==> config.mk <==
export PLATFORM = ihp-sg13g2
export DESIGN_NAME = riscv_lsu
export DESIGN_NICKNAME = d
export VERILOG_FILES = /design/src/rtl/memory_pkg.sv /design/src/rtl/lsu_load_extract.sv /design/src/rtl/riscv_lsu.sv
export SDC_FILE = /design/constraint.sdc
export NUM_CORES = 1
export LEC_CHECK = 0
export BUFFER_PORTS_ARGS = -buffer_cell sg13g2_buf_2
export CAP_MARGIN = 20
export CORE_MARGIN = 20
export CORE_UTILIZATION = 45
export CTS_CLUSTER_DIAMETER = 100
export DETAILED_ROUTE_END_ITERATION = 6
export HOLD_SLACK_MARGIN = 0.12
export PLACE_DENSITY = 0.68
export SYNTH_ARGS = -nofsm -noshare
export SYNTH_HDL_FRONTEND = slang
export SYNTH_HIERARCHICAL = 1
export SYNTH_SLANG_ARGS = --single-unit
==> constraint.sdc <==
create_clock -name clk_i -period 2.95 [get_ports clk_i]
set_clock_uncertainty 0.05 [all_clocks]
set_input_delay 0.295 -clock clk_i [delete_from_list [all_inputs] [get_ports clk_i]]
set_output_delay 0.295 -clock clk_i [all_outputs]
set_load 0.05 [all_outputs]
==> src/rtl/memory_pkg.sv <==
`default_nettype none
// +--------------------------------------------------------------------------+
// | Package  : memory_pkg                                                    |
// | Purpose  : Shared load/store size codes, LSU state type and helper       |
// |            functions for byte-enable / store-data lane formatting.       |
// | Revision : 1.0  initial release                                          |
// +--------------------------------------------------------------------------+
package memory_pkg;

    localparam logic [2:0] LDST_B  = 3'd0;
    localparam logic [2:0] LDST_H  = 3'd1;
    localparam logic [2:0] LDST_W  = 3'd2;
    localparam logic [2:0] LDST_BU = 3'd4;
    localparam logic [2:0] LDST_HU = 3'd5;

    localparam int unsigned LSU_TIMEOUT_DEFAULT = 16;

    typedef enum logic [0:0] {
        LSU_IDLE = 1'b0,
        LSU_WAIT = 1'b1
    } lsu_state_t;

    // Unknown size codes and accesses that would straddle a word are refused.
    function automatic logic lsu_illegal(input logic [2:0] size, input logic [1:0] off);
        case (size)
            LDST_B, LDST_BU: lsu_illegal = 1'b0;
            LDST_H, LDST_HU: lsu_illegal = off[0];
            LDST_W:          lsu_illegal = (off != 2'b00);
            default:         lsu_illegal = 1'b1;
        endcase
    endfunction

    function automatic logic [3:0] lsu_byte_en(input logic [2:0] size, input logic [1:0] off);
        case (size)
            LDST_B, LDST_BU: lsu_byte_en = 4'b0001 << off;
            LDST_H, LDST_HU: lsu_byte_en = 4'b0011 << off;
            default:         lsu_byte_en = 4'b1111;
        endcase
    endfunction

    // Replicate narrow store data across all lanes so the enabled lane is correct
    // regardless of offset.
    function automatic logic [31:0] lsu_store_data(input logic [2:0] size, input logic [31:0] wd);
        case (size)
            LDST_B, LDST_BU: lsu_store_data = {4{wd[7:0]}};
            LDST_H, LDST_HU: lsu_store_data = {2{wd[15:0]}};
            default:         lsu_store_data = wd;
        endcase
    endfunction

endpackage
`default_nettype wire

==> src/rtl/lsu_load_extract.sv <==
`default_nettype none
// +--------------------------------------------------------------------------+
// | Module   : lsu_load_extract                                              |
// | Purpose  : Selects the addressed byte/half of a memory word and sign- or |
// |            zero-extends it according to the load size.                  |
// | Ports    : i_word  memory read word                                      |
// |            i_size  load size code                                        |
// |            i_off   byte offset within the word                           |
// |            o_data  extended 32-bit load result                           |
// | Revision : 1.0  initial release                                          |
// +--------------------------------------------------------------------------+
module lsu_load_extract
    import memory_pkg::*;
(
    input  logic [31:0] i_word,
    input  logic [2:0]  i_size,
    input  logic [1:0]  i_off,
    output logic [31:0] o_data
);

    logic [7:0]  w_byte;
    logic [15:0] w_half;

    always_comb begin
        w_byte = 8'(i_word >> {i_off, 3'b000});
        w_half = i_off[1] ? i_word[31:16] : i_word[15:0];
        case (i_size)
            LDST_B:  o_data = {{24{w_byte[7]}}, w_byte};
            LDST_BU: o_data = {24'd0, w_byte};
            LDST_H:  o_data = {{16{w_half[15]}}, w_half};
            LDST_HU: o_data = {16'd0, w_half};
            default: o_data = i_word;
        endcase
    end

endmodule
`default_nettype wire

==> src/rtl/riscv_lsu.sv <==
`default_nettype none
// +--------------------------------------------------------------------------+
// | Module   : riscv_lsu                                                     |
// | Purpose  : Load/store unit: turns core byte/half/word requests into      |
// |            word-addressed memory transactions, extends load data, stalls |
// |            the core until the response and flags misaligned/illegal      |
// |            accesses and response timeouts.                               |
// | Ports    : clk_i, rst_ni (async, active-low)                             |
// |            core_*  request from / response to the core                   |
// |            misaligned_o, bus_err_o  one-cycle error pulses               |
// |            mem_*   synchronous-read data memory interface                |
// | Revision : 1.0  initial release                                          |
// +--------------------------------------------------------------------------+
module riscv_lsu
    import memory_pkg::*;
#(
    parameter int unsigned TIMEOUT_CYCLES = LSU_TIMEOUT_DEFAULT
) (
    input  logic        clk_i,
    input  logic        rst_ni,
    input  logic        core_req_i,
    input  logic        core_we_i,
    input  logic [2:0]  core_size_i,
    input  logic [31:0] core_addr_i,
    input  logic [31:0] core_wd_i,
    output logic [31:0] core_rd_o,
    output logic        core_stall_o,
    output logic        misaligned_o,
    output logic        bus_err_o,
    output logic        mem_req_o,
    output logic        mem_we_o,
    output logic [3:0]  mem_be_o,
    output logic [31:0] mem_addr_o,
    output logic [31:0] mem_wd_o,
    input  logic [31:0] mem_rd_i,
    input  logic        mem_ready_i
);

    localparam bit          c_timeout_en   = (TIMEOUT_CYCLES != 0);
    localparam logic [31:0] c_timeout_last = 32'(TIMEOUT_CYCLES - 1);

    lsu_state_t  r_state;
    lsu_state_t  w_state_next;
    logic        r_we;
    logic [2:0]  r_size;
    logic [1:0]  r_off;
    logic [31:2] r_addr;
    logic [31:0] r_wd;
    logic [31:0] r_cnt;

    logic [1:0]  w_off;
    logic        w_illegal;
    logic        w_timeout;
    logic [31:0] w_load_data;

    assign w_off     = core_addr_i[1:0];
    assign w_illegal = lsu_illegal(core_size_i, w_off);
    assign w_timeout = c_timeout_en && (r_cnt == c_timeout_last);

    lsu_load_extract u_extract (
        .i_word (mem_rd_i),
        .i_size (r_size),
        .i_off  (r_off),
        .o_data (w_load_data)
    );

    always_ff @(posedge clk_i or negedge rst_ni) begin
        if (!rst_ni) begin
            r_state <= LSU_IDLE;
            r_we    <= 1'b0;
            r_size  <= 3'd0;
            r_off   <= 2'd0;
            r_addr  <= 30'd0;
            r_wd    <= 32'd0;
            r_cnt   <= 32'd0;
        end else begin
            r_state <= w_state_next;
            if (r_state == LSU_IDLE) begin
                if (core_req_i && !w_illegal) begin
                    r_we   <= core_we_i;
                    r_size <= core_size_i;
                    r_off  <= w_off;
                    r_addr <= core_addr_i[31:2];
                    r_wd   <= core_wd_i;
                end
            end else if (w_state_next == LSU_IDLE) begin
                r_cnt <= 32'd0;
            end else begin
                r_cnt <= r_cnt + 32'd1;
            end
        end
    end

    always_comb begin
        w_state_next = r_state;
        mem_req_o    = 1'b0;
        mem_we_o     = 1'b0;
        mem_be_o     = 4'b0000;
        mem_addr_o   = 32'd0;
        mem_wd_o     = 32'd0;
        core_stall_o = 1'b0;
        core_rd_o    = 32'd0;
        misaligned_o = 1'b0;
        bus_err_o    = 1'b0;

        case (r_state)
            LSU_IDLE: begin
                if (core_req_i) begin
                    if (w_illegal) begin
                        misaligned_o = 1'b1;
                    end else begin
                        // Issue straight from the core inputs so the synchronous
                        // memory can answer in the very next cycle.
                        mem_req_o    = 1'b1;
                        mem_we_o     = core_we_i;
                        mem_be_o     = lsu_byte_en(core_size_i, w_off);
                        mem_addr_o   = {core_addr_i[31:2], 2'b00};
                        mem_wd_o     = lsu_store_data(core_size_i, core_wd_i);
                        core_stall_o = 1'b1;
                        w_state_next = LSU_WAIT;
                    end
                end
            end
            LSU_WAIT: begin
                mem_req_o  = 1'b1;
                mem_we_o   = r_we;
                mem_be_o   = lsu_byte_en(r_size, r_off);
                mem_addr_o = {r_addr, 2'b00};
                mem_wd_o   = lsu_store_data(r_size, r_wd);
                if (mem_ready_i) begin
                    core_rd_o    = w_load_data;
                    w_state_next = LSU_IDLE;
                end else if (w_timeout) begin
                    bus_err_o    = 1'b1;
                    w_state_next = LSU_IDLE;
                end else begin
                    core_stall_o = 1'b1;
                end
            end
            default: w_state_next = LSU_IDLE;
        endcase

        // Reset must silence the bus at once even while the core still holds a
        // request on its inputs.
        if (!rst_ni) begin
            w_state_next = LSU_IDLE;
            mem_req_o    = 1'b0;
            mem_we_o     = 1'b0;
            mem_be_o     = 4'b0000;
            mem_addr_o   = 32'd0;
            mem_wd_o     = 32'd0;
            core_stall_o = 1'b0;
            core_rd_o    = 32'd0;
            misaligned_o = 1'b0;
            bus_err_o    = 1'b0;
        end
    end

endmodule
`default_nettype wire

== Word-level counts from Yosys, hierarchy flattened ==
Cells that the tools add are included.

* Flip-flop bits (word level): 101
* Input bits: 104
* Output and inout port bits: 105
* Word-level logic and storage cells: 75

* Add/subtract/negate cells: 1
* Equality and inequality tests: 8
* Shift operators: 5
* Mux-type cells: 43
* Bitwise gates (word level): 1
* Reduce and logical (&&, ||, !) cells: 10

{| class="wikitable"
|+ Operators by type and width
! cell !! count
|-
| $mux W32 || 10
|-
| $pmux W32 S2 || 4
|-
| $pmux W32 S4 || 1
|-
| $add A32 B1 Y32 const B || 1
|-
| $eq A32 B4 Y1 const B || 1
|-
| $shr A32 B5 Y8 || 1
|-
| $pmux W4 S2 || 3
|-
| $mux W1 || 17
|-
| $mux W16 || 1
|-
| $eq A3 B3 Y1 const B || 4
|-
| $mux W4 || 3
|-
| $reduce_or A2 Y1 || 4
|-
| $shl A1 B2 Y4 const A || 2
|-
| $shl A2 B2 Y4 const A || 2
|-
| $eq A3 B1 Y1 const B || 2
|-
| $logic_not A3 Y1 || 2
|-
| $pmux W1 S2 || 3
|-
| $eq A3 B2 Y1 const B || 1
|-
| $pmux W1 S3 || 1
|-
| $reduce_and A2 Y1 || 1
|-
| $reduce_bool A2 Y1 || 1
|-
| $logic_and A1 B1 Y1 || 1
|-
| $logic_not A1 Y1 || 1
|-
| $not A1 Y1 || 1
|}

== Depth between registers and ports, before layout ==
* Word-level depth: 8
* Gate-level depth with buffers: 9
* Depth with buffers taken out: 5

== Modules after synthesis ==
The synthesis kept the hierarchy.

{| class="wikitable"
|+ By module, submodules not included
! module !! times used !! cells each !! area an instance (sq um) !! sequential area each (sq um)
|-
| riscv_lsu || 1 || 719 || 11518.6 || 4947.9
|-
| lsu_load_extract || 1 || 156 || 1603.9 || 0.0
|}

== Least setup slack after synthesis ==
No wires, ideal clock.

* Kind: input-to-output
* From: in core_size_i[0]
* To: out mem_wd_o[24]
* Arrival: 1.437 ns
* Data required time: 2.605 ns
* Path slack: 1.168 ns
* Stages: 9
* Buffers on the path: 4
* Path through: buf_2 nor4_1 nor2_1 nor2b_1 buf_2 buf_8 buf_2 a22oi_1 nor2_1

* Longest elaborated chain between the ends: 7
* Elaborated cells between the ends (all ways): 13
* Classes of those cells: eq/ne: 4; mux: 6; reduce/logical: 3

{| class="wikitable"
|+ Ends and longest elaborated chain
! item !! line !! text
|-
| from (decl) || riscv_lsu.sv:23 || <nowiki>input logic [2:0] core_size_i,</nowiki>
|-
| $eq A3 B1 Y1, or another cell as far along || memory_pkg.sv:25, memory_pkg.sv:44 ||
|-
| $reduce_or A2 Y1 || memory_pkg.sv:25, memory_pkg.sv:44 ||
|-
| $pmux W1 S3 or $pmux W32 S2 (tied branches) || memory_pkg.sv:25, memory_pkg.sv:44 ||
|-
| $mux W32 (*) || riscv_lsu.sv:109 || <nowiki>if (w_illegal) begin</nowiki>
|-
| $mux W32 (*) || riscv_lsu.sv:108 || <nowiki>if (core_req_i) begin</nowiki>
|-
| $pmux W32 S2 (*) || riscv_lsu.sv:106 || <nowiki>case (r_state)</nowiki>
|-
| $mux W32 (*) || riscv_lsu.sv:145 || <nowiki>if (!rst_ni) begin</nowiki>
|-
| to (decl) || riscv_lsu.sv:34 || <nowiki>output logic [31:0] mem_wd_o,</nowiki>
|}

Every way passes the cells marked *; elsewhere a longest branch is shown, timed or not.

== Worst setup path after layout ==
* From: reg r_state
* To: out bus_err_o

* Longest elaborated chain between the ends: 2

{| class="wikitable"
|+ Ends and longest elaborated chain
! item !! line !! text
|-
| from (decl) || riscv_lsu.sv:42 || <nowiki>lsu_state_t r_state;</nowiki>
|-
| from (signal assigned) || riscv_lsu.sv:77 || <nowiki>r_state <= w_state_next;</nowiki>
|-
| $mux W1 || riscv_lsu.sv:106 ||
|-
| $mux W1 || riscv_lsu.sv:145 ||
|-
| to (decl) || riscv_lsu.sv:29 || <nowiki>output logic bus_err_o,</nowiki>
|}

Every way passes these cells.

==> impl_summary.log <==
[metrics] run status: finished, violations left
[metrics] violated checks: max-fanout violations
[metrics] most area-hungry cell type in the Yosys netlist: sg13g2_dfrbpq_1
[metrics] DRT iter0 DRCs: 363
[metrics] Die Span X: 211 um
[metrics] Avg Cell Area, Syn: 15.0 sq um
[metrics] buffers from clock root to sink, at most: 2
[metrics] IR drop worst, VDD: 0.00452 V
[metrics] number of distinct library cell variants in the gate-level netlist after synthesis: 36
[metrics] final standard cell count with taps included and fillers excluded: 1,137
[metrics] pins over their fanout limit: 1
[metrics] fraction of final layout cells sized beyond drive strength 1: 20.7%
[metrics] CORE AREA: 28,300 sq um
[metrics] dominant cells by area after synthesis: sg13g2_dfrbpq_1, sg13g2_mux2_1, sg13g2_a22oi_1
[metrics] Synth Register Bits: 101
[metrics] worst endpoint data arrival time: 1880 ps
[metrics] crit path cell chain: nand4_1 > nor2_1 > nand3_1 > nor2_1 > buf_2
[metrics] FF+latch area: 4950 sq um
[metrics] number of nets with antenna violations after detailed routing: 0
[metrics] Critical Path RT: 2610 ps
[metrics] total of buffers placed on input and output ports: 206
[metrics] Tmin final: 2220 ps
[metrics] global router's overall resource usage: 9.20%
[metrics] area growth from synthesis to layout: 20.5%
[metrics] antenna violations before repair: 0
[metrics] power per unit of standard cell area: 285 nW/um^2
[metrics] Starting Density: 46.3%
[metrics] TritonCTS clock tree: built
[metrics] Worst path slowest cell: sg13g2_nand4_1
[metrics] max-slew violation count: 0
[metrics] First-pass DRT Iterations: 5
[metrics] die outline area: 44,400 sq um
[metrics] post-route clock period utilization: 75.3%
[metrics] Die Y: 211 um
[metrics] maximum net fanout on the critical path: 8
[metrics] clock insertion delay at the later pin of the skew report: 300 ps
[metrics] clock root buffer master: sg13g2_buf_8
[metrics] pin slew with the least headroom to its limit: 639 ps
[metrics] total area of multi-input combinational cells: 7110 sq um
[metrics] Yosys Warn Count: 4
[metrics] number of buffers created by CTS: 17
[metrics] wire length of the first global-routing pass: 47.8 mm
[metrics] I/O pins: 209
[metrics] largest stage delay on the critical path: 360 ps
[metrics] area of the mapped netlist: 13,100 sq um
[metrics] Relative slew margins: 74.5%
[metrics] total clock sinks: 101
[metrics] final weighted congestion in routability-driven placement: 0.558
[metrics] CP most frequent cell: sg13g2_nor2_1
[metrics] Setup Buffers After CTS: 0
[metrics] Static Leak: 870 nW
[metrics] path type of the worst setup path: flip-flop to output port
[metrics] setup-violating endpoint count in the final report: 0
[metrics] cells resized by post-CTS repair: 0
[metrics] pin count of the biggest net entering global routing: 17
[metrics] vias per inst: 6.09
[metrics] Max H-tree Level: 4
[metrics] total via count after detailed routing: 6,923
[metrics] CTS clock-pin slew for the worst setup and hold paths: 30 ps
[metrics] number of hold violations in the final report: 0
[metrics] gate count of the mapped netlist: 875
[metrics] upper clock frequency limit: 450 MHz
[metrics] unrepaired setup endpoints after global routing: false
[metrics] number of cell rows: 44
[metrics] total number of tap cells: 0
[metrics] Net count, final: 1,232
[metrics] DR WL/cell: 27.7 um
[metrics] DRC violation count after routing: 0
[metrics] number of global-route vias before repair: 7,001
[metrics] type of the tightest min-delay check: input port to flip-flop
[metrics] Setup crit start kind: flip-flop
[metrics] fill cell instance count of the final layout: 1,643
[metrics] total negative setup slack: 0 ps
[metrics] post-detailed-placement half-perimeter wirelength: 25.4 mm
[metrics] area share of the leading cell type in the synthesized netlist: 37.7%
[metrics] number of antenna diodes: 0
[metrics] hold-fix buffer count after cts: 0
[metrics] Detailed Route WL: 31.5 mm
[metrics] remaining global-route overflow: 0
[metrics] Critical Path End Type: output port
[metrics] number of placed instances, taps included: 1,107
[metrics] number of maximum-capacitance violations: 0
[metrics] part of the Yosys area used for sequential elements: 37.7%
[worst paths after layout]
kind	start	endpoint	slack, ps	cells after the start
setup / recovery	r_state$_DFF_PN0_	bus_err_o	730	5
min in group asynchronous	rst_ni	r_cnt[30]$_DFFE_PN0P_	190	1
hold / removal	core_addr_i[13]	r_addr[13]$_DFFE_PN0P_	140	2
hold reg to reg	r_addr[11]$_DFFE_PN0P_	r_addr[11]$_DFFE_PN0P_	270	1
setup reg to reg	r_state$_DFF_PN0_	r_cnt[27]$_DFFE_PN0P_	960	8
max in group asynchronous	rst_ni	r_wd[23]$_DFFE_PN0P_	1170	7
[sequential cells by signal, indices dropped and copies added (netlist names)]
register / flops
r_addr: 30
r_cnt: 32
r_off: 2
r_size: 3
r_state: 1
r_wd: 32
r_we: 1
[where the power goes]
| group | switching [mW] | total [mW] | internal, mW |
|---|---|---|---|
| Clock | 0.403 | 1.23 | 0.823 |
| Combinational | 0.516 | 0.956 | 0.440 |
| Sequential | 0.142 | 2.32 | 2.18 |
[cell usage in the layout (no fill, tap or decap), types with 9 or more instances in the layout]
cell type / count
sg13g2_a21oi_1: 27
sg13g2_a22oi_1: 76
sg13g2_and2_1: 53
sg13g2_buf_1: 103
sg13g2_buf_16: 16
sg13g2_buf_2: 208
sg13g2_dfrbpq_1: 101
sg13g2_inv_1: 57
sg13g2_mux2_1: 113
sg13g2_nand2_1: 58
sg13g2_nand2b_1: 11
sg13g2_nand3_1: 38
sg13g2_nand3b_1: 14
sg13g2_nand4_1: 23
sg13g2_nor2_1: 113
sg13g2_nor4_1: 9
sg13g2_o21ai_1: 49
sg13g2_xor2_1: 10
[kinds of logic (layout without fill, tap and decap cells)]
| kind of cell | Yosys count | after routing | synth area share (%) |
|---|---|---|---|
| flops | 101 | 101 | 37.7 |
| mux | 115 | 115 | 16.2 |
| xor+xnor | 14 | 14 | 1.55 |
| other cells | 1 | 2 | 0.0553 |
| simple gates | 348 | 348 | 23.1 |
| buf+inv | 127 | 388 | 8.06 |
| compound gates | 169 | 169 | 13.3 |
[worst max-delay path: cells and delay by family, from the launching register on]
family / cells / cell delay, ps
buffers and inverters: 1 / 180
flip-flops: 1 / 260
AND/OR/NAND/NOR: 4 / 1140
[metrics by stage]
stage | total power, mW | setup slack [ps] | instance area, sq um | utilization (%) | hold slack (ps)
global placement | 3.27 | 749 | 15000 | 52.8 | 260
floorplan | 3.02 | 1170 | 13100 | - | 225
detailed placement | 3.29 | 744 | 15000 | 52.8 | 261
global route | 4.69 | 472 | 15800 | 55.8 | 122
CTS | 4.52 | 712 | 15800 | 55.7 | 124
finish | 4.50 | 730 | 15800 | 55.8 | 144
[final cells by class]
class,instances,area share [%]
timing repair buffer,313,16.9
clock buffer,17,4.74
tie,2,0.0918
clock inverter,11,0.379
multi-input combinational,646,45.0
inverter,47,1.65
sequential,101,31.3
[synth_stat cells (all sizes together)]
| cell type | instances |
|---|---|
| a21o | 8 |
| a21oi | 29 |
| a221oi | 7 |
| a22oi | 76 |
| and2 | 53 |
| and3 | 8 |
| and4 | 1 |
| buf | 80 |
| dfrbpq | 101 |
| inv | 47 |
| mux2 | 113 |
| mux4 | 2 |
| nand2 | 58 |
| nand2b | 11 |
| nand3 | 38 |
| nand3b | 14 |
| nand4 | 23 |
| nor2 | 114 |
| nor2b | 8 |
| nor3 | 8 |
| nor4 | 10 |
| o21ai | 49 |
| or2 | 2 |
| tielo | 1 |
| xnor2 | 4 |
| xor2 | 10 |
[per-layer routing]
metal / track usage (%) / routed length [um] / vias to the layer above
Metal1: - / - / 3654
Metal2: 23.0 / 16900 / 3162
Metal3: 14.7 / 14100 / 107
Metal5: 0 / 0 / -
Metal4: 0 / 513 / 0
No activity file was read; power rests on OpenSTA's default activity.
